$ cat src/rtl/i2c_cmd_arbiter_if.sv
// Requester and byte-engine signal bundle for i2c_cmd_arbiter.
// master = the arbiter; slave = the requesters plus byte engine.
interface i2c_cmd_arbiter_if;
  // Requester side; index 0 = requester A, index 1 = requester B
  logic [1:0]  req_valid;
  logic [1:0]  req_rw;
  logic [13:0] req_dev;
  logic [15:0] req_reg;
  logic [15:0] req_wdata;
  logic [1:0]  req_done;
  logic [1:0]  req_err;
  logic [7:0]  req_rdata;

  // Byte-engine side
  logic        cmd_valid;
  logic        cmd_ready;
  logic [2:0]  cmd_op;
  logic [7:0]  cmd_data;
  logic        rsp_valid;
  logic        rsp_nack;
  logic [7:0]  rsp_data;

  modport master (
    input  req_valid, req_rw, req_dev, req_reg, req_wdata,
    output req_done, req_err, req_rdata,
    output cmd_valid, cmd_op, cmd_data,
    input  cmd_ready, rsp_valid, rsp_nack, rsp_data
  );

  modport slave (
    output req_valid, req_rw, req_dev, req_reg, req_wdata,
    input  req_done, req_err, req_rdata,
    input  cmd_valid, cmd_op, cmd_data,
    output cmd_ready, rsp_valid, rsp_nack, rsp_data
  );
endinterface

$ cat src/rtl/i2c_cmd_arbiter.sv
// Two-requester round-robin I2C register transaction sequencer driving a byte engine.
// Optional response timeout enabled by defining I2C_CMD_ARBITER_TIMEOUT_EN.
module i2c_cmd_arbiter #(
  parameter int unsigned TIMEOUT_CYCLES = 1023
) (
  input  logic              scl_4x,
  input  logic              rst,
  i2c_cmd_arbiter_if.master bus,
  output logic              busy
);

  typedef enum logic [3:0] {
    StIdle, StStart, StDevW, StReg, StWdata, StRstart, StDevR, StRdata, StStop, StDone
  } state_e;

  localparam logic [2:0] OpStart  = 3'd0;
  localparam logic [2:0] OpWrite  = 3'd1;
  localparam logic [2:0] OpRead   = 3'd2;
  localparam logic [2:0] OpRstart = 3'd3;
  localparam logic [2:0] OpStop   = 3'd4;

  state_e      state_q, state_d;
  logic        waiting_q, waiting_d;
  logic        err_q, err_d;
  logic        prio_q, prio_d;  // requester favoured when both are valid
  logic        grant_q, grant_d;
  logic        rw_q, rw_d;
  logic [6:0]  dev_q, dev_d;
  logic [7:0]  reg_q, reg_d;
  logic [7:0]  wdata_q, wdata_d;
  logic [7:0]  rdata_q, rdata_d;
  logic        cmd_state;
  logic        accept;
  logic        timeout;

  assign cmd_state = (state_q != StIdle) && (state_q != StDone);
  assign accept    = bus.cmd_valid && bus.cmd_ready;
  assign busy      = (state_q != StIdle);

`ifdef I2C_CMD_ARBITER_TIMEOUT_EN
  localparam logic [15:0] TimeoutLast = 16'(TIMEOUT_CYCLES - 1);

  logic [15:0] tmo_cnt_q, tmo_cnt_d;

  // A response arriving on the final cycle still wins over the timeout.
  always_comb begin
    tmo_cnt_d = tmo_cnt_q;
    timeout   = 1'b0;
    if (accept) begin
      tmo_cnt_d = '0;
    end else if (waiting_q && !bus.rsp_valid) begin
      if (tmo_cnt_q == TimeoutLast) begin
        timeout   = 1'b1;
        tmo_cnt_d = '0;
      end else begin
        tmo_cnt_d = tmo_cnt_q + 16'd1;
      end
    end
  end

  always_ff @(posedge scl_4x) begin
    if (rst) tmo_cnt_q <= '0;
    else     tmo_cnt_q <= tmo_cnt_d;
  end
`else
  logic unused_timeout_cycles;
  assign unused_timeout_cycles = ^TIMEOUT_CYCLES;
  assign timeout = 1'b0;
`endif

  // Command presented by the current state; held constant until accepted.
  always_comb begin
    bus.cmd_valid = cmd_state && !waiting_q;
    bus.cmd_op    = OpStart;
    bus.cmd_data  = '0;
    unique case (state_q)
      StStart:  bus.cmd_op = OpStart;
      StDevW: begin
        bus.cmd_op   = OpWrite;
        bus.cmd_data = {dev_q, 1'b0};
      end
      StReg: begin
        bus.cmd_op   = OpWrite;
        bus.cmd_data = reg_q;
      end
      StWdata: begin
        bus.cmd_op   = OpWrite;
        bus.cmd_data = wdata_q;
      end
      StRstart: bus.cmd_op = OpRstart;
      StDevR: begin
        bus.cmd_op   = OpWrite;
        bus.cmd_data = {dev_q, 1'b1};
      end
      StRdata:  bus.cmd_op = OpRead;
      StStop:   bus.cmd_op = OpStop;
      default:  ;
    endcase
  end

  always_comb begin
    state_d       = state_q;
    waiting_d     = waiting_q;
    err_d         = err_q;
    prio_d        = prio_q;
    grant_d       = grant_q;
    rw_d          = rw_q;
    dev_d         = dev_q;
    reg_d         = reg_q;
    wdata_d       = wdata_q;
    rdata_d       = rdata_q;
    bus.req_done  = '0;
    bus.req_err   = '0;
    bus.req_rdata = '0;

    unique case (state_q)
      StIdle: begin
        if (|bus.req_valid) begin
          grant_d = (&bus.req_valid) ? prio_q : bus.req_valid[1];
          prio_d  = ~grant_d;
          rw_d    = grant_d ? bus.req_rw[1]       : bus.req_rw[0];
          dev_d   = grant_d ? bus.req_dev[13:7]   : bus.req_dev[6:0];
          reg_d   = grant_d ? bus.req_reg[15:8]   : bus.req_reg[7:0];
          wdata_d = grant_d ? bus.req_wdata[15:8] : bus.req_wdata[7:0];
          err_d   = 1'b0;
          rdata_d = '0;
          state_d = StStart;
        end
      end

      StDone: begin
        bus.req_done[grant_q] = 1'b1;
        bus.req_err[grant_q]  = err_q;
        bus.req_rdata         = err_q ? 8'h00 : rdata_q;
        err_d                 = 1'b0;
        state_d               = StIdle;
      end

      default: begin
        if (accept) begin
          waiting_d = 1'b1;
        end else if (waiting_q && bus.rsp_valid) begin
          waiting_d = 1'b0;
          // A NACK after any address/data byte skips straight to STOP.
          if (bus.rsp_nack && (state_q == StDevW || state_q == StReg ||
                               state_q == StWdata || state_q == StDevR)) begin
            err_d   = 1'b1;
            state_d = StStop;
          end else begin
            unique case (state_q)
              StStart:  state_d = StDevW;
              StDevW:   state_d = StReg;
              StReg:    state_d = rw_q ? StRstart : StWdata;
              StWdata:  state_d = StStop;
              StRstart: state_d = StDevR;
              StDevR:   state_d = StRdata;
              StRdata: begin
                rdata_d = bus.rsp_data;
                state_d = StStop;
              end
              StStop:   state_d = StDone;
              default:  state_d = StIdle;
            endcase
          end
        end else if (timeout) begin
          waiting_d = 1'b0;
          err_d     = 1'b1;
          state_d   = (state_q == StStop) ? StDone : StStop;
        end
      end
    endcase
  end

  always_ff @(posedge scl_4x) begin
    if (rst) begin
      state_q   <= StIdle;
      waiting_q <= 1'b0;
      err_q     <= 1'b0;
      prio_q    <= 1'b0;
      grant_q   <= 1'b0;
      rw_q      <= 1'b0;
      dev_q     <= '0;
      reg_q     <= '0;
      wdata_q   <= '0;
      rdata_q   <= '0;
    end else begin
      state_q   <= state_d;
      waiting_q <= waiting_d;
      err_q     <= err_d;
      prio_q    <= prio_d;
      grant_q   <= grant_d;
      rw_q      <= rw_d;
      dev_q     <= dev_d;
      reg_q     <= reg_d;
      wdata_q   <= wdata_d;
      rdata_q   <= rdata_d;
    end
  end

endmodule

$ cat src/flat_wrapper.sv
// flat-port wrapper written by rule: the top's interface ports become plain ports
module i2c_cmd_arbiter_flat 
#(
  parameter int unsigned TIMEOUT_CYCLES = 1023
)
  (scl_4x, rst, busy, bus_req_valid, bus_req_rw, bus_req_dev, bus_req_reg, bus_req_wdata, bus_req_done, bus_req_err, bus_req_rdata, bus_cmd_valid, bus_cmd_op, bus_cmd_data, bus_cmd_ready, bus_rsp_valid, bus_rsp_nack, bus_rsp_data);
  i2c_cmd_arbiter_if bus_i ();
  input  logic scl_4x;
  input  logic rst;
  output logic busy;
  input wire logic [$bits(bus_i.req_valid)-1:0] bus_req_valid;
  input wire logic [$bits(bus_i.req_rw)-1:0] bus_req_rw;
  input wire logic [$bits(bus_i.req_dev)-1:0] bus_req_dev;
  input wire logic [$bits(bus_i.req_reg)-1:0] bus_req_reg;
  input wire logic [$bits(bus_i.req_wdata)-1:0] bus_req_wdata;
  output wire logic [$bits(bus_i.req_done)-1:0] bus_req_done;
  output wire logic [$bits(bus_i.req_err)-1:0] bus_req_err;
  output wire logic [$bits(bus_i.req_rdata)-1:0] bus_req_rdata;
  output wire logic [$bits(bus_i.cmd_valid)-1:0] bus_cmd_valid;
  output wire logic [$bits(bus_i.cmd_op)-1:0] bus_cmd_op;
  output wire logic [$bits(bus_i.cmd_data)-1:0] bus_cmd_data;
  input wire logic [$bits(bus_i.cmd_ready)-1:0] bus_cmd_ready;
  input wire logic [$bits(bus_i.rsp_valid)-1:0] bus_rsp_valid;
  input wire logic [$bits(bus_i.rsp_nack)-1:0] bus_rsp_nack;
  input wire logic [$bits(bus_i.rsp_data)-1:0] bus_rsp_data;
  assign bus_i.req_valid = bus_req_valid;
  assign bus_i.req_rw = bus_req_rw;
  assign bus_i.req_dev = bus_req_dev;
  assign bus_i.req_reg = bus_req_reg;
  assign bus_i.req_wdata = bus_req_wdata;
  assign bus_req_done = bus_i.req_done;
  assign bus_req_err = bus_i.req_err;
  assign bus_req_rdata = bus_i.req_rdata;
  assign bus_cmd_valid = bus_i.cmd_valid;
  assign bus_cmd_op = bus_i.cmd_op;
  assign bus_cmd_data = bus_i.cmd_data;
  assign bus_i.cmd_ready = bus_cmd_ready;
  assign bus_i.rsp_valid = bus_rsp_valid;
  assign bus_i.rsp_nack = bus_rsp_nack;
  assign bus_i.rsp_data = bus_rsp_data;
  i2c_cmd_arbiter #(.TIMEOUT_CYCLES(TIMEOUT_CYCLES)) u_core (.scl_4x(scl_4x), .rst(rst), .bus(bus_i), .busy(busy));
endmodule
$ cat config.mk
export PLATFORM = asap7
export DESIGN_NAME = i2c_cmd_arbiter_flat
export DESIGN_NICKNAME = d
export VERILOG_FILES = /design/src/rtl/i2c_cmd_arbiter_if.sv /design/src/rtl/i2c_cmd_arbiter.sv /design/src/flat_wrapper.sv
export SDC_FILE = /design/constraint.sdc
export NUM_CORES = 1
export LEC_CHECK = 0
export BUFFER_PORTS_ARGS = -buffer_cell BUFx4_ASAP7_75t_R
export CAP_MARGIN = 20
export CELL_PAD_IN_SITES_DETAIL_PLACEMENT = 0
export CELL_PAD_IN_SITES_GLOBAL_PLACEMENT = 1
export CORE_ASPECT_RATIO = 0.7
export CORE_MARGIN = 2
export CORE_UTILIZATION = 39
export CORNER = TC
export DETAILED_ROUTE_END_ITERATION = 12
export MAX_ROUTING_LAYER = M5
export PLACE_DENSITY = 0.93
export SKIP_CTS_REPAIR_TIMING = 1
export SYNTH_ARGS = -nofsm -noshare
export SYNTH_HDL_FRONTEND = slang
export SYNTH_SLANG_ARGS = --single-unit
$ cat constraint.sdc
# times in ps, capacitances in fF
create_clock -name scl_4x -period 250 [get_ports scl_4x]
set_input_delay 12.5 -clock scl_4x [delete_from_list [all_inputs] [get_ports scl_4x]]
set_output_delay 12.5 -clock scl_4x [all_outputs]
set_load 0.5 [all_outputs]
* Word-level counts from Yosys, hierarchy flattened
Index checks and enable logic that the tools add are counted. W data, S select, Z words.
Storage, ports and cells: register bits after elaboration 40, input bits 63, output and inout bits 25, word-level logic and storage cells 90
Operators by class: $lt $le $gt $ge 2, equality and inequality tests 14, multiplexer cells 33, bitwise logic cells 4, reductions and logical operators 27
Operator list (count):
- $mux W8 | 9
- $pmux W8 S4 | 1
- $pmux W4 S7 | 1
- $eq A4 B3 Y1 const B | 4
- $mux W4 | 4
- $pmux W8 S2 | 1
- $pmux W3 S4 | 1
- $mux W1 | 10
- $eq A4 B2 Y1 const B | 2
- $eq A4 B4 Y1 const B | 2
- $pmux W4 S2 | 1
- $mux W7 | 1
- $logic_and A1 B1 Y1 | 6
- $reduce_and A2 Y1 | 3
- $reduce_and A6 Y1 | 1
- $reduce_bool A2 Y1 | 3
- $reduce_bool A3 Y1 | 2
- $reduce_or A2 Y1 | 3
- $eq A4 B1 Y1 const B | 1
- $logic_not A4 Y1 | 1
- $mux W2 | 2
- $ne A2 B2 Y1 const B | 2
- $ne A4 B4 Y1 const B | 1
- $reduce_and A4 Y1 | 1
- other kinds (13) | 17

* Longest topological paths before layout
Gate-level depths: netlist of the first run.
depth after elaboration 9, gate-level depth with buffers 6, gate-level depth less buffers 4

* Least setup slack after synthesis of the first run
Ideal clock, no wire load.
path kind flip-flop to flip-flop, from register u_core.state_q[2], to register u_core.dev_q[0], arrival time 222.7 ps, slack 9.3 ps, stages on the path, launching flop included 7, path buffers 2, clock period less this slack 240.7 ps, cells stage by stage DFFHQNx1 -> BUFx6f -> AND4x2 -> OA211x2 -> BUFx6f -> AO22x1 -> OA21x2
On the way: word-level cells in the longest chain between the ends 2
Ends and longest elaborated chain:
- start, declared | line i2c_cmd_arbiter.sv:22 | state_e state_q, state_d;
- start signal, assigned | line i2c_cmd_arbiter.sv:176 | state_q <= StIdle;
- start signal, assigned | line i2c_cmd_arbiter.sv:187 | state_q <= state_d;
- $logic_not A4 Y1 | line i2c_cmd_arbiter.sv:116 | unique case (state_q)
- $reduce_and A2 Y1 (no source line)
- end signal, assigned | line i2c_cmd_arbiter.sv:193 | dev_q <= dev_d;
- end, declared | line i2c_cmd_arbiter.sv:28 | logic [6:0] dev_q, dev_d;
Every way passes these cells. A chain may end at the register's enable or synchronous reset.

* Worst setup path after layout of the first run
from register u_core.state_q[3], to output bus_req_err[1]
On the way: word-level cells in the longest chain between the ends 2
Ends and longest elaborated chain:
- $eq A4 B4 Y1 | line i2c_cmd_arbiter.sv:116
- $mux W2 | line i2c_cmd_arbiter.sv:116
- end, declared | line flat_wrapper.sv:17 | output wire logic [$bits(bus_i.req_err)-1:0] bus_req_err;
Every way passes these cells.

==> report_table.html, run 1 <==
<table>
<tr><th>Metric</th><th>Value</th></tr>
<tr><th colspan="2">Status</th></tr>
<tr><td>Result of the run</td><td>finished, violations left</td></tr>
<tr><td>Failing checks</td><td>negative setup slack</td></tr>
<tr><th colspan="2">Yosys</th></tr>
<tr><td>Yosys top cell area share</td><td>33.9%</td></tr>
<tr><td>Combined area of all synthesized cells</td><td>34.4 µm²</td></tr>
<tr><td>Main area contributors after synthesis</td><td>DFFHQNx1_ASAP7_75t_R, AO22x1_ASAP7_75t_R, OA21x2_ASAP7_75t_R, NOR2x1_ASAP7_75t_R, AND2x2_ASAP7_75t_R</td></tr>
<tr><td>Share of synthesized registers carrying an async set or reset</td><td>0%</td></tr>
<tr><td>Mean Syn Cell Area</td><td>0.126 µm²</td></tr>
<tr><td>Most repeated cell in the gate-level netlist after synthesis</td><td>DFFHQNx1_ASAP7_75t_R</td></tr>
<tr><td>Most frequent cells after synthesis</td><td>DFFHQNx1_ASAP7_75t_R, INVx1_ASAP7_75t_R, NOR2x1_ASAP7_75t_R</td></tr>
<tr><td>Most used flip-flop cell after synthesis</td><td>DFFHQNx1_ASAP7_75t_R</td></tr>
<tr><td>Number of warnings issued by yosys</td><td>1</td></tr>
<tr><td>Part of the Yosys area used for sequential elements</td><td>33.9%</td></tr>
<tr><td>Top cell type by total area after synthesis</td><td>DFFHQNx1_ASAP7_75t_R</td></tr>
<tr><td>Post-Syn Instances</td><td>273</td></tr>
<tr><td>FF+latch count, synth</td><td>40</td></tr>
<tr><td>Number of unique standard cell types used by synthesis</td><td>29</td></tr>
<tr><td>Mapped Nets</td><td>336</td></tr>
<tr><th colspan="2">Finish</th></tr>
<tr><td>Final net count</td><td>470</td></tr>
<tr><td>Final cell area excluding filler cells</td><td>51.5 µm²</td></tr>
<tr><td>Area added between synthesis and finish</td><td>49.7%</td></tr>
<tr><td>Final cell count without fillers</td><td>464</td></tr>
<tr><td>Final standard cell utilization of the core</td><td>61.3%</td></tr>
<tr><td>Share of post-route cells with drive strength above 1</td><td>56.9%</td></tr>
<tr><td>Area occupied by multi-input gates</td><td>20.6 µm²</td></tr>
<tr><td>Filler cells</td><td>421</td></tr>
<tr><td>Count of antenna diodes in the layout</td><td>0</td></tr>
<tr><td>Flip-flop and latch area</td><td>11.7 µm²</td></tr>
<tr><th colspan="2">Detailed routing</th></tr>
<tr><td>Via count of the routed design</td><td>3,159</td></tr>
<tr><td>Post-DR wirelength/cell</td><td>2.22 µm</td></tr>
<tr><td>Initial DRC Count</td><td>83</td></tr>
<tr><td>DRC viols</td><td>0</td></tr>
<tr><td>Number of nets with antenna violations after routing</td><td>0</td></tr>
<tr><td>Via density per instance</td><td>6.81</td></tr>
<tr><td>Detailed-routing iteration count for the pre-antenna-repair pass</td><td>4</td></tr>
<tr><td>Routed wire length</td><td>1030 µm</td></tr>
<tr><th colspan="2">Worst setup path</th></tr>
<tr><td>WP data required</td><td>238 ps</td></tr>
<tr><td>Cell with the most instances on the worst path</td><td>BUFx6f_ASAP7_75t_R</td></tr>
<tr><td>Crit. End Element</td><td>primary output</td></tr>
<tr><td>CP Class</td><td>flop to primary output</td></tr>
<tr><td>Delay-heaviest family, CP</td><td>buffers and inverters</td></tr>
<tr><td>Critical Path Source</td><td>u_core.state_q[3]</td></tr>
<tr><td>Biggest cell delay along the critical path</td><td>64 ps</td></tr>
<tr><td>CP Buf/Inv Count</td><td>4</td></tr>
<tr><td>Maximum fanout encountered on the critical timing path</td><td>5</td></tr>
<tr><td>Cell-by-cell listing of the critical path</td><td>BUFx6f -&gt; INVx5 -&gt; AND4x2 -&gt; BUFx6f -&gt; AND3x1 -&gt; BUFx4f</td></tr>
<tr><td>Kind of start point of the critical path</td><td>flop</td></tr>
<tr><td>CP arrival</td><td>268 ps</td></tr>
<tr><td>Worst reg2reg startpoint</td><td>u_core.state_q[2]</td></tr>
<tr><td>Cell at the slowest stage of the critical path</td><td>DFFHQNx1_ASAP7_75t_R</td></tr>
<tr><th colspan="2">Die</th></tr>
<tr><td>Effective utilization at floorplan</td><td>40.9%</td></tr>
<tr><td>Die Height</td><td>11.9 µm</td></tr>
<tr><td>Core outline area</td><td>84.1 µm²</td></tr>
<tr><td>Full die area</td><td>181 µm²</td></tr>
<tr><td>Std cell rows</td><td>28</td></tr>
<tr><td>Die Wd</td><td>15.2 µm</td></tr>
<tr><td>IO Count</td><td>88</td></tr>
<tr><th colspan="2">Power and ir drop</th></tr>
<tr><td>P per Cell Area</td><td>21,800 mW/mm²</td></tr>
<tr><td>Internal power</td><td>729 µW</td></tr>
<tr><td>Static leakage</td><td>54.1 nW</td></tr>
<tr><td>Net Sw Frac</td><td>35.1%</td></tr>
<tr><td>Net switching power figure</td><td>395 µW</td></tr>
<tr><td>Comb pwr share</td><td>56.1%</td></tr>
<tr><td>Part of the total power dissipated in sequential elements</td><td>27.0%</td></tr>
<tr><td>IR Drop Worst-Case VDD</td><td>11.8 mV</td></tr>
<tr><td>Clock power share</td><td>17.0%</td></tr>
<tr><th colspan="2">GRT</th></tr>
<tr><td>All-layer global routing usage</td><td>7.69%</td></tr>
<tr><td>Wire length of the first global-routing pass</td><td>1330 µm</td></tr>
<tr><td>Via count of the first global-routing pass</td><td>2,626</td></tr>
<tr><td>Maximum number of pins on one net before global-route repair</td><td>27</td></tr>
<tr><td>Grt total ovfl</td><td>0</td></tr>
<tr><th colspan="2">Timing</th></tr>
<tr><td>Worst slew margin relative to its limit</td><td>79.7%</td></tr>
<tr><td>Slew at the pin closest to its max-slew limit</td><td>64.8 ps</td></tr>
<tr><td>Accumulated negative setup slack</td><td>-586 ps</td></tr>
<tr><td>Count of pins over their slew limit</td><td>0</td></tr>
<tr><td>Final hold viol count</td><td>0</td></tr>
<tr><td>Maximum frequency from static timing analysis</td><td>3570 MHz</td></tr>
<tr><td>Setup-failing EPs final</td><td>25</td></tr>
<tr><td>Clock Skews</td><td>3.12 ps</td></tr>
<tr><td>Final min period</td><td>280 ps</td></tr>
<tr><td>Unrepaired setup endpoints after global routing</td><td>true</td></tr>
<tr><td>Setup slack after layout</td><td>-30.4 ps</td></tr>
<tr><td>Final period util</td><td>112%</td></tr>
<tr><th colspan="2">Clock tree</th></tr>
<tr><td>CTS tree</td><td>done</td></tr>
<tr><td>H-tree depth</td><td>2</td></tr>
<tr><td>CTS Root Buffer Type</td><td>BUFx4_ASAP7_75t_R</td></tr>
<tr><td>CTS Sinks</td><td>40</td></tr>
<tr><td>Num CTS Buffers</td><td>5</td></tr>
<tr><td>Clk Latency, worst-skew pair</td><td>57 ps</td></tr>
<tr><td>Clock transition time at the flip-flop clock pins of the worst setup and hold paths</td><td>26 ps</td></tr>
<tr><td>Max clock buf depth</td><td>2</td></tr>
<tr><th colspan="2">Hold path</th></tr>
<tr><td>Startpoint of the most critical hold path</td><td>bus_req_wdata[11]</td></tr>
<tr><td>Path type of the worst min-delay path</td><td>input pin to flop</td></tr>
<tr><th colspan="2">Placement</th></tr>
<tr><td>Port Buffers</td><td>87</td></tr>
<tr><td>Detail Placement HPWL</td><td>723 µm</td></tr>
<tr><td>Area post-placement</td><td>44.5 µm²</td></tr>
<tr><td>Final RePlAce weighted congestion</td><td>0.652</td></tr>
<tr><td>Count of placed standard cells including taps</td><td>411</td></tr>
<tr><th colspan="2">Flow run</th></tr>
<tr><td>Number of max-cap violations</td><td>0</td></tr>
</table>
[registers in the layout (all words and copies together) (netlist names)]
name,count
u_core.prio_q,1
u_core.err_q,1
u_core.rw_q,1
u_core.wdata_q,8
u_core.dev_q,7
u_core.reg_q,8
u_core.waiting_q,1
u_core.rdata_q,8
u_core.state_q,4
u_core.grant_q,1
[power groups by stage]
stage	logic (mW)	registers, mW	clock network [mW]
2_1_floorplan	0.370	0.311	0
3_3_place_gp	0.468	0.309	0
3_5_place_dp	0.473	0.309	0
4_1_cts	0.473	0.300	0.192
5_1_grt	0.654	0.306	0.196
6_report	0.630	0.303	0.191
[routing by layer]
| metal | part of all wire [%] | wire length (µm) | track usage [%] | vias up |
|---|---|---|---|---|
| M7 | 0 | 0 | - | - |
| M5 | 8.4 | 87 | 3.73 | 0 |
| M1 | - | - | - | 1241 |
| M2 | 38 | 388 | 13.2 | 1598 |
| M4 | 12 | 126 | 3.16 | 66 |
| M3 | 42 | 429 | 9.28 | 254 |
| M6 | 0 | 0 | - | 0 |
[kinds of logic (layout without fill, tap and decap cells)]
family / Yosys count / in the layout / share of synthesized area (%)
and+or+nand+nor: 90 / 90 / 24.2
DFF: 40 / 40 / 33.9
AOI/OAI and AO/OA: 95 / 97 / 32.5
xor gates and xnor gates: 2 / 2 / 0.932
buffers and inverters: 46 / 179 / 8.43
[tightest hold or removal path, stage by stage]
cell	delay, ps
BUFx4_ASAP7_75t_R	22
AO22x1_ASAP7_75t_R	19
OA21x2_ASAP7_75t_R	22
[per-stage QoR]
stage | power (mW) | hold slack, ps | setup slack [ps]
global placement | 0.777 | 44.7 | -2.87
CTS | 0.965 | -19.3 | -75.7
finish | 1.12 | 0.580 | -30.4
detailed placement | 0.782 | 45.8 | -10.3
floorplan | 0.681 | 31.2 | 9.30
global route | 1.16 | 0.144 | -36.5
[worst paths after layout]
path / to / slack (ps) / cells after the start
worst max-delay path: bus_req_err[1] / -30 / 6
worst min-delay path: u_core.wdata_q[3] / 0.6 / 3
worst max register to register: u_core.rdata_q[0] / -2 / 6
worst min register to register: u_core.prio_q / 68 / 1
[cells in the final DEF (no fill, tap or decap), types with 2 or more instances in the layout]
cell type / n
AND2x2_ASAP7_75t_R: 22
AND2x4_ASAP7_75t_R: 2
AND3x1_ASAP7_75t_R: 9
AND4x1_ASAP7_75t_R: 9
AND4x2_ASAP7_75t_R: 3
AO21x1_ASAP7_75t_R: 13
AO221x1_ASAP7_75t_R: 7
AO22x1_ASAP7_75t_R: 24
AOI211x1_ASAP7_75t_R: 3
AOI21x1_ASAP7_75t_R: 10
BUFx2_ASAP7_75t_R: 15
BUFx24_ASAP7_75t_R: 2
BUFx3_ASAP7_75t_R: 27
BUFx4_ASAP7_75t_R: 69
BUFx4f_ASAP7_75t_R: 21
BUFx6f_ASAP7_75t_R: 16
DFFHQNx1_ASAP7_75t_R: 40
INVx1_ASAP7_75t_R: 24
INVx3_ASAP7_75t_R: 2
NAND2x1_ASAP7_75t_R: 4
NAND2x2_ASAP7_75t_R: 4
NOR2x1_ASAP7_75t_R: 26
NOR2x2_ASAP7_75t_R: 2
OA211x2_ASAP7_75t_R: 12
OA21x2_ASAP7_75t_R: 25
OR3x1_ASAP7_75t_R: 2
OR4x1_ASAP7_75t_R: 2
XNOR2x2_ASAP7_75t_R: 2
[cell type report]
type / instances / area share (%)
tap: 56 / 3.17
multi-input combinational: 189 / 40.0
sequential: 40 / 22.6
clock buffer: 8 / 2.91
inverter: 29 / 2.86
timing repair buffer: 142 / 28.4
Power figures use the tool's default switching activity.
==> run 2, diff against run 1 <==
--- a/config.mk
+++ b/config.mk
@@ -14,7 +14,6 @@
 export CORE_UTILIZATION = 39
 export CORNER = TC
 export DETAILED_ROUTE_END_ITERATION = 12
-export MAX_ROUTING_LAYER = M5
 export PLACE_DENSITY = 0.93
 export SKIP_CTS_REPAIR_TIMING = 1
 export SYNTH_ARGS = -nofsm -noshare
==> run 2 against run 1 <==
The flow still finishes with violations (negative setup slack). Clock power is 40% lower. Final cell count is 1.9% higher. Critical path depth unchanged. Critical path type unchanged. Routed wire length down 2.7%. Maximum frequency up 0.85%. Hold slack improved by 1.2 ps. Sequential power is essentially flat. Count of clock-buffer cells in the layout decreased by 2.
==> report_table.html, run 2 (same netlist as run 1, synthesis figures left out) <==
<table>
<tr><th>Metric</th><th>Value</th></tr>
<tr><th colspan="2">Power and ir drop</th></tr>
<tr><td>Net Sw Frac</td><td>37.7% (was 35.1%)</td></tr>
<tr><td>Static leakage</td><td>51.9 nW (was 54.1 nW)</td></tr>
<tr><td>Comb pwr share</td><td>58.7% (was 56.1%)</td></tr>
<tr><td>Net switching power figure</td><td>380 µW (was 395 µW)</td></tr>
<tr><td>Internal power</td><td>629 µW (was 729 µW)</td></tr>
<tr><td>P per Cell Area</td><td>19,800 mW/mm² (was 21,800 mW/mm²)</td></tr>
<tr><td>Part of the total power dissipated in sequential elements</td><td>29.9% (was 27.0%)</td></tr>
<tr><td>IR Drop Worst-Case VDD</td><td>9.24 mV (was 11.8 mV)</td></tr>
<tr><td>Clock power share</td><td>11.4% (was 17.0%)</td></tr>
<tr><th colspan="2">Placement</th></tr>
<tr><td>Final RePlAce weighted congestion</td><td>0.591 (was 0.652)</td></tr>
<tr><td>Port Buffers</td><td>87 (unchanged)</td></tr>
<tr><td>Post-placement worst setup slack</td><td>-9.23 ps (was -10.3 ps)</td></tr>
<tr><td>Detail Placement HPWL</td><td>729 µm (was 723 µm)</td></tr>
<tr><th colspan="2">Detailed routing</th></tr>
<tr><td>WL M3</td><td>423 µm (was 429 µm)</td></tr>
<tr><td>Wire length on M4</td><td>120 µm (was 126 µm)</td></tr>
<tr><td>Detailed-routing iteration count for the pre-antenna-repair pass</td><td>4 (unchanged)</td></tr>
<tr><td>DRC viols</td><td>0 (unchanged)</td></tr>
<tr><td>Initial DRC Count</td><td>107 (was 83)</td></tr>
<tr><td>Routed wire length</td><td>1000 µm (was 1030 µm)</td></tr>
<tr><td>M2 Routed Length</td><td>376 µm (was 388 µm)</td></tr>
<tr><td>Number of nets with antenna violations after routing</td><td>0 (unchanged)</td></tr>
<tr><td>Via count of the routed design</td><td>3,141 (was 3,159)</td></tr>
<tr><td>Via density per instance</td><td>6.64 (was 6.81)</td></tr>
<tr><td>Post-DR wirelength/cell</td><td>2.12 µm (was 2.22 µm)</td></tr>
<tr><th colspan="2">Finish</th></tr>
<tr><td>Area added between synthesis and finish</td><td>48.4% (was 49.7%)</td></tr>
<tr><td>Share of post-route cells with drive strength above 1</td><td>57.3% (was 56.9%)</td></tr>
<tr><td>Count of antenna diodes in the layout</td><td>0 (unchanged)</td></tr>
<tr><td>Leading cell type in the layout, fill and taps excluded</td><td>BUFx4_ASAP7_75t_R (unchanged)</td></tr>
<tr><td>Leading cell types in the layout, fill and taps excluded</td><td>BUFx4_ASAP7_75t_R, DFFHQNx1_ASAP7_75t_R, BUFx2_ASAP7_75t_R (was BUFx4_ASAP7_75t_R, DFFHQNx1_ASAP7_75t_R, BUFx3_ASAP7_75t_R)</td></tr>
<tr><td>Filler cells</td><td>400 (was 421)</td></tr>
<tr><td>Final standard cell utilization of the core</td><td>60.7% (was 61.3%)</td></tr>
<tr><td>Final net count</td><td>479 (was 470)</td></tr>
<tr><td>Largest registers</td><td>u_core.rdata_q (8), u_core.reg_q (8), u_core.wdata_q (8) (unchanged)</td></tr>
<tr><td>Area occupied by multi-input gates</td><td>20.5 µm² (was 20.6 µm²)</td></tr>
<tr><td>Flip-flop and latch area</td><td>11.7 µm² (unchanged)</td></tr>
<tr><th colspan="2">Timing</th></tr>
<tr><td>Setup slack after layout</td><td>-28.0 ps (was -30.4 ps)</td></tr>
<tr><td>Accumulated negative setup slack</td><td>-567 ps (was -586 ps)</td></tr>
<tr><td>Final hold viol count</td><td>0 (unchanged)</td></tr>
<tr><td>Smallest hold slack</td><td>1.79 ps (was 0.580 ps)</td></tr>
<tr><td>Final period util</td><td>111% (was 112%)</td></tr>
<tr><td>Setup-failing EPs final</td><td>32 (was 25)</td></tr>
<tr><td>Count of pins over their slew limit</td><td>0 (unchanged)</td></tr>
<tr><td>Clock Skews</td><td>3.16 ps (was 3.12 ps)</td></tr>
<tr><td>Worst slew margin relative to its limit</td><td>79.6% (was 79.7%)</td></tr>
<tr><td>Slew at the pin closest to its max-slew limit</td><td>65.1 ps (was 64.8 ps)</td></tr>
<tr><td>Maximum frequency from static timing analysis</td><td>3600 MHz (was 3570 MHz)</td></tr>
<tr><td>Final min period</td><td>278 ps (was 280 ps)</td></tr>
<tr><td>Unrepaired setup endpoints after global routing</td><td>true (unchanged)</td></tr>
<tr><th colspan="2">Clock tree</th></tr>
<tr><td>Max clock buf depth</td><td>2 (unchanged)</td></tr>
<tr><td>Clk Latency, worst-skew pair</td><td>56 ps (was 57 ps)</td></tr>
<tr><td>Clock transition time at the flip-flop clock pins of the worst setup and hold paths</td><td>26 ps (about the same)</td></tr>
<tr><td>CTS Sinks</td><td>40 (unchanged)</td></tr>
<tr><td>H-tree depth</td><td>2 (unchanged)</td></tr>
<tr><td>CTS Root Buffer Type</td><td>BUFx4_ASAP7_75t_R (unchanged)</td></tr>
<tr><td>CTS tree</td><td>done (unchanged)</td></tr>
<tr><td>Num CTS Buffers</td><td>5 (unchanged)</td></tr>
<tr><th colspan="2">Die</th></tr>
<tr><td>Effective utilization at floorplan</td><td>40.9% (unchanged)</td></tr>
<tr><td>Core outline area</td><td>84.1 µm² (unchanged)</td></tr>
<tr><td>Full die area</td><td>181 µm² (unchanged)</td></tr>
<tr><td>Die Height</td><td>11.9 µm (unchanged)</td></tr>
<tr><td>Die Wd</td><td>15.2 µm (unchanged)</td></tr>
<tr><td>Std cell rows</td><td>28 (unchanged)</td></tr>
<tr><td>IO Count</td><td>88 (unchanged)</td></tr>
<tr><th colspan="2">Hold path</th></tr>
<tr><td>Path type of the worst min-delay path</td><td>input pin to flop (unchanged)</td></tr>
<tr><th colspan="2">GRT</th></tr>
<tr><td>All-layer global routing usage</td><td>5.94% (was 7.69%)</td></tr>
<tr><td>Wire length of the first global-routing pass</td><td>1350 µm (was 1330 µm)</td></tr>
<tr><td>Grt total ovfl</td><td>0 (unchanged)</td></tr>
<tr><td>Via count of the first global-routing pass</td><td>2,572 (was 2,626)</td></tr>
<tr><td>Maximum number of pins on one net before global-route repair</td><td>27 (unchanged)</td></tr>
<tr><th colspan="2">Worst setup path</th></tr>
<tr><td>Maximum fanout encountered on the critical timing path</td><td>5 (unchanged)</td></tr>
<tr><td>WP data required</td><td>238 ps (about the same)</td></tr>
<tr><td>CP Class</td><td>flop to primary output (unchanged)</td></tr>
<tr><td>Kind of start point of the critical path</td><td>flop (unchanged)</td></tr>
<tr><td>Crit. End Element</td><td>primary output (unchanged)</td></tr>
<tr><td>CP arrival</td><td>266 ps (was 268 ps)</td></tr>
<tr><th colspan="2">Flow run</th></tr>
<tr><td>Number of max-cap violations</td><td>0 (unchanged)</td></tr>
<tr><th colspan="2">Status</th></tr>
<tr><td>Result of the run</td><td>finished, violations left (unchanged)</td></tr>
<tr><td>Failing checks</td><td>negative setup slack (unchanged)</td></tr>
</table>
==> run 2: changes by cell type in the layout (fill, tap and decap cells not counted), sizes merged <==
cell / change
INV: +2
BUF: +7
==> run 2: stage by stage <==
stage                     power, mW  cell area, µm²  cells
after floorplan               0.681            34.4    273
after global placement        0.778            44.5    411
after detailed placement      0.782            44.5    411
after CTS                     0.889            45.3    419
after global routing           1.05            51.1    473
final                          1.01            51.1    473
==> run 2: worst paths after layout <==
path / end / slack (ps) / depth (start not counted) / start
max: bus_req_err[1] / -28 / 6 / u_core.state_q[3]
max reg2reg: u_core.rdata_q[6] / -7 / 7 / u_core.state_q[3]
min reg2reg: u_core.err_q / 66 / 1 / u_core.err_q
min: u_core.wdata_q[5] / 2 / 3 / bus_req_wdata[13]
==> run 2: layout make-up <==
cell class | instances | area share [%]
inverter | 29 | 2.83
tap | 56 | 3.20
clock inverter | 2 | 0.343
sequential | 40 | 22.8
clock buffer | 6 | 1.23
multi-input combinational | 189 | 40.1
timing repair buffer | 151 | 29.5
==> run 2: power groups by stage <==
| stage | Sequential [mW] | Combinational (mW) | Clock [mW] |
|---|---|---|---|
| floorplan | 0.311 | 0.370 | 0 |
| global placement | 0.309 | 0.469 | 0 |
| detailed placement | 0.310 | 0.472 | 0 |
| CTS | 0.301 | 0.473 | 0.116 |
| global route | 0.305 | 0.618 | 0.123 |
| finish | 0.302 | 0.592 | 0.115 |
==> run 2: worst max-delay path, stage by stage, from the launching register on <==
cell and delay, ps:
DFFHQNx1_ASAP7_75t_R 63, BUFx6f_ASAP7_75t_R 29, INVx5_ASAP7_75t_R 8, AND4x2_ASAP7_75t_R 40, BUFx6f_ASAP7_75t_R 22, AND3x1_ASAP7_75t_R 27
BUFx4f_ASAP7_75t_R 18
==> run 2: routing by layer <==
metal | GRT usage, % | vias up
M7 | 0 | -
M3 | 9.66 | 251
M5 | 3.20 | 2
M4 | 2.99 | 70
M2 | 13.6 | 1559
M6 | 0 | 0
M1 | - | 1259
==> run 3, diff against run 2 <==
--- a/config.mk
+++ b/config.mk
@@ -11,10 +11,10 @@
 export CELL_PAD_IN_SITES_GLOBAL_PLACEMENT = 1
 export CORE_ASPECT_RATIO = 0.7
 export CORE_MARGIN = 2
-export CORE_UTILIZATION = 39
+export CORE_UTILIZATION = 36
 export CORNER = TC
 export DETAILED_ROUTE_END_ITERATION = 12
-export PLACE_DENSITY = 0.93
+export PLACE_DENSITY = 0.91
 export SKIP_CTS_REPAIR_TIMING = 1
 export SYNTH_ARGS = -nofsm -noshare
 export SYNTH_HDL_FRONTEND = slang
==> constraint.sdc (replaced) <==
# times in ps, capacitances in fF
create_clock -name scl_4x -period 230 [get_ports scl_4x]
set_input_delay 11.5 -clock scl_4x [delete_from_list [all_inputs] [get_ports scl_4x]]
set_output_delay 11.5 -clock scl_4x [all_outputs]
set_load 0.5 [all_outputs]
==> run 3 against run 2 <==
The run still ends with negative setup slack unresolved. Routed wire length is 12% higher. Clock skew is 0.084 ps higher. Critical endpoint is now bus_cmd_data[7]. Non-clock buffer count is 41 higher.
==> report_table.html, run 3 (same netlist as run 1, synthesis figures left out) <==
<table>
<tr><th>Metric</th><th>Value</th></tr>
<tr><th colspan="2">Clock tree</th></tr>
<tr><td>CTS tree</td><td>done (unchanged)</td></tr>
<tr><td>Clock transition time at the flip-flop clock pins of the worst setup and hold paths</td><td>26 ps (about the same)</td></tr>
<tr><td>CTS Root Buffer Type</td><td>BUFx4_ASAP7_75t_R (unchanged)</td></tr>
<tr><td>Num CTS Buffers</td><td>5 (unchanged)</td></tr>
<tr><td>H-tree depth</td><td>2 (unchanged)</td></tr>
<tr><td>Clk Latency, worst-skew pair</td><td>57 ps (was 56 ps)</td></tr>
<tr><td>CTS Sinks</td><td>40 (unchanged)</td></tr>
<tr><td>Max clock buf depth</td><td>2 (unchanged)</td></tr>
<tr><th colspan="2">Detailed routing</th></tr>
<tr><td>Post-DR wirelength/cell</td><td>2.18 µm (was 2.12 µm)</td></tr>
<tr><td>Number of nets with antenna violations after routing</td><td>0 (unchanged)</td></tr>
<tr><td>Initial DRC Count</td><td>48 (was 107)</td></tr>
<tr><td>Via count of the routed design</td><td>3,441 (was 3,141)</td></tr>
<tr><td>DRC viols</td><td>0 (unchanged)</td></tr>
<tr><td>Via density per instance</td><td>6.68 (was 6.64)</td></tr>
<tr><td>Routed wire length</td><td>1120 µm (was 1000 µm)</td></tr>
<tr><td>Detailed-routing iteration count for the pre-antenna-repair pass</td><td>4 (unchanged)</td></tr>
<tr><th colspan="2">Power and ir drop</th></tr>
<tr><td>Static leakage</td><td>61.5 nW (was 51.9 nW)</td></tr>
<tr><td>IR Drop Worst-Case VDD</td><td>7.74 mV (was 9.24 mV)</td></tr>
<tr><td>Final Total Pwr</td><td>1.38 mW (was 1.01 mW)</td></tr>
<tr><td>P per Cell Area</td><td>24,300 mW/mm² (was 19,800 mW/mm²)</td></tr>
<tr><th colspan="2">GRT</th></tr>
<tr><td>Grt total ovfl</td><td>0 (unchanged)</td></tr>
<tr><td>All-layer global routing usage</td><td>5.86% (was 5.94%)</td></tr>
<tr><td>Maximum number of pins on one net before global-route repair</td><td>24 (was 27)</td></tr>
<tr><td>Wire length of the first global-routing pass</td><td>1440 µm (was 1350 µm)</td></tr>
<tr><td>Via count of the first global-routing pass</td><td>2,856 (was 2,572)</td></tr>
<tr><th colspan="2">Placement</th></tr>
<tr><td>Final RePlAce weighted congestion</td><td>0.559 (was 0.591)</td></tr>
<tr><td>Area post-placement</td><td>46.1 µm² (was 44.5 µm²)</td></tr>
<tr><td>Detail Placement HPWL</td><td>787 µm (was 729 µm)</td></tr>
<tr><td>Port Buffers</td><td>87 (unchanged)</td></tr>
<tr><th colspan="2">Worst setup path</th></tr>
<tr><td>CP arrival</td><td>275 ps (was 266 ps)</td></tr>
<tr><td>Crit. End Element</td><td>primary output (unchanged)</td></tr>
<tr><td>Reg-to-reg endpoint</td><td>u_core.state_q[3] (was u_core.rdata_q[6])</td></tr>
<tr><td>Worst reg2reg startpoint</td><td>u_core.state_q[0] (was u_core.state_q[3])</td></tr>
<tr><td>WP data required</td><td>219 ps (was 238 ps)</td></tr>
<tr><td>Maximum fanout encountered on the critical timing path</td><td>7 (was 5)</td></tr>
<tr><td>Cell-by-cell listing of the critical path</td><td>BUFx6f -&gt; BUFx6f -&gt; OR3x1 -&gt; BUFx6f -&gt; NOR2x1 -&gt; AO221x1 -&gt; BUFx4f (was BUFx6f -&gt; INVx5 -&gt; AND4x2 -&gt; BUFx6f -&gt; AND3x1 -&gt; BUFx4f)</td></tr>
<tr><td>Cell with the most instances on the worst path</td><td>BUFx6f_ASAP7_75t_R (unchanged)</td></tr>
<tr><td>FF-to-FF setup slack</td><td>-38 ps (was -7 ps)</td></tr>
<tr><td>CP Class</td><td>flop to primary output (unchanged)</td></tr>
<tr><td>Biggest cell delay along the critical path</td><td>60 ps (was 63 ps)</td></tr>
<tr><td>Cell at the slowest stage of the critical path</td><td>DFFHQNx1_ASAP7_75t_R (unchanged)</td></tr>
<tr><td>Kind of start point of the critical path</td><td>flop (unchanged)</td></tr>
<tr><td>Worst R2R Path Depth</td><td>8 (was 7)</td></tr>
<tr><th colspan="2">Die</th></tr>
<tr><td>Core outline area</td><td>90.9 µm² (was 84.1 µm²)</td></tr>
<tr><td>Std cell rows</td><td>29 (was 28)</td></tr>
<tr><td>Full die area</td><td>191 µm² (was 181 µm²)</td></tr>
<tr><td>IO Count</td><td>88 (unchanged)</td></tr>
<tr><td>Die Wd</td><td>15.7 µm (was 15.2 µm)</td></tr>
<tr><td>Effective utilization at floorplan</td><td>37.9% (was 40.9%)</td></tr>
<tr><td>Die Height</td><td>12.2 µm (was 11.9 µm)</td></tr>
<tr><th colspan="2">Finish</th></tr>
<tr><td>Area added between synthesis and finish</td><td>65.0% (was 48.4%)</td></tr>
<tr><td>Final net count</td><td>519 (was 479)</td></tr>
<tr><td>Count of antenna diodes in the layout</td><td>0 (unchanged)</td></tr>
<tr><td>Largest registers</td><td>u_core.rdata_q (8), u_core.reg_q (8), u_core.wdata_q (8) (unchanged)</td></tr>
<tr><td>Share of post-route cells with drive strength above 1</td><td>66.3% (was 57.3%)</td></tr>
<tr><td>Leading cell type in the layout, fill and taps excluded</td><td>BUFx4_ASAP7_75t_R (unchanged)</td></tr>
<tr><td>Filler cells</td><td>427 (was 400)</td></tr>
<tr><td>Final standard cell utilization of the core</td><td>62.5% (was 60.7%)</td></tr>
<tr><td>Leading cell types in the layout, fill and taps excluded</td><td>BUFx4_ASAP7_75t_R, BUFx2_ASAP7_75t_R, DFFHQNx1_ASAP7_75t_R (was BUFx4_ASAP7_75t_R, DFFHQNx1_ASAP7_75t_R, BUFx2_ASAP7_75t_R)</td></tr>
<tr><td>Final cell area excluding filler cells</td><td>56.8 µm² (was 51.1 µm²)</td></tr>
<tr><th colspan="2">Flow run</th></tr>
<tr><td>Number of max-cap violations</td><td>0 (unchanged)</td></tr>
<tr><th colspan="2">Timing</th></tr>
<tr><td>Slew at the pin closest to its max-slew limit</td><td>83.5 ps (was 65.1 ps)</td></tr>
<tr><td>Maximum frequency from static timing analysis</td><td>3500 MHz</td></tr>
<tr><td>Final hold viol count</td><td>0 (unchanged)</td></tr>
<tr><td>Final min period</td><td>286 ps</td></tr>
<tr><td>Unrepaired setup endpoints after global routing</td><td>true (unchanged)</td></tr>
<tr><td>Setup-failing EPs final</td><td>64 (was 32)</td></tr>
<tr><td>Count of pins over their slew limit</td><td>0 (unchanged)</td></tr>
<tr><td>Clock Skews</td><td>3.24 ps (was 3.16 ps)</td></tr>
<tr><td>Final period util</td><td>124%</td></tr>
<tr><td>Worst slew margin relative to its limit</td><td>73.9% (was 79.6%)</td></tr>
<tr><td>Accumulated negative setup slack</td><td>-2118 ps (was -567 ps)</td></tr>
<tr><td>Smallest hold slack</td><td>1.12 ps (was 1.79 ps)</td></tr>
<tr><td>Setup slack after layout</td><td>-56.1 ps (was -28.0 ps)</td></tr>
<tr><th colspan="2">Status</th></tr>
<tr><td>Failing checks</td><td>negative setup slack (unchanged)</td></tr>
<tr><td>Result of the run</td><td>finished, violations left (unchanged)</td></tr>
<tr><th colspan="2">Hold path</th></tr>
<tr><td>Hold Path Depth</td><td>3 (unchanged)</td></tr>
<tr><td>Hold endpoint</td><td>u_core.dev_q[5] (was u_core.wdata_q[5])</td></tr>
<tr><td>Path type of the worst min-delay path</td><td>input pin to flop (unchanged)</td></tr>
<tr><td>Startpoint of the most critical hold path</td><td>bus_req_dev[12] (was bus_req_wdata[13])</td></tr>
</table>
==> run 3: changes by cell type in the layout (fill, tap and decap cells not counted), sizes merged <==
| cell | change |
|---|---|
| OA211 | -2 |
| AND5 | +1 |
| BUF | +41 |
==> run 3: worst max path at each step <==
stage                 startpoint          endpoint  slack [ps]  cells past startpoint
2_1_floorplan  u_core.state_q[2]   u_core.dev_q[0]         -11                      6
3_3_place_gp   u_core.state_q[3]  bus_req_rdata[0]          -9                      6
3_5_place_dp   u_core.state_q[3]  bus_req_rdata[2]         -16                      6
4_1_cts        u_core.state_q[3]  bus_req_rdata[2]         -82                      6
5_1_grt        u_core.state_q[3]   bus_cmd_data[2]         -63                      7
6_report       u_core.state_q[0]   bus_cmd_data[7]         -56                      7
==> run 3: per-layer routing <==
| metal | wire (µm) | GRT usage, % |
|---|---|---|
| M7 | 0 | 0 |
| M6 | 0 | 0 |
| M5 | 85 | 3.10 |
| M4 | 130 | 2.73 |
| M3 | 503 | 10.4 |
| M2 | 401 | 12.6 |
==> run 3: power breakdown <==
| part | internal, mW | total (mW) | switching, mW |
|---|---|---|---|
| logic | 0.511 | 0.882 | 0.371 |
| clock network | 0.0876 | 0.166 | 0.0781 |
| registers | 0.299 | 0.331 | 0.0321 |
| total | 0.897 | 1.38 | 0.481 |
==> run 3: final cells by class <==
class | count | area [µm²] | share of cell area, %
Sequential cell | 40 | 11.7 | 20.5
Clock inverter | 2 | 0.190 | 0.334
Multi-Input combinational cell | 188 | 21.2 | 37.4
Tap cell | 58 | 1.69 | 2.98
Timing Repair Buffer | 192 | 19.6 | 34.6
Clock buffer | 6 | 0.948 | 1.67
Inverter | 29 | 1.41 | 2.49
==> run 3: stage by stage <==
stage / std cells / worst slack, ps
floorplan: 273 / -10.7
global placement: 426 / -9.42
detailed placement: 426 / -16.5
CTS: 434 / -82.2
global route: 515 / -62.7
finish: 515 / -56.1
==> run 3: critical path, delay by kind of cell, from the launching register on <==
kind	cells	cell delay, ps
buffers and inverters	4	88
flip-flops	1	60
AND/OR/NAND/NOR	2	44
AO/OA/AOI/OAI	1	23
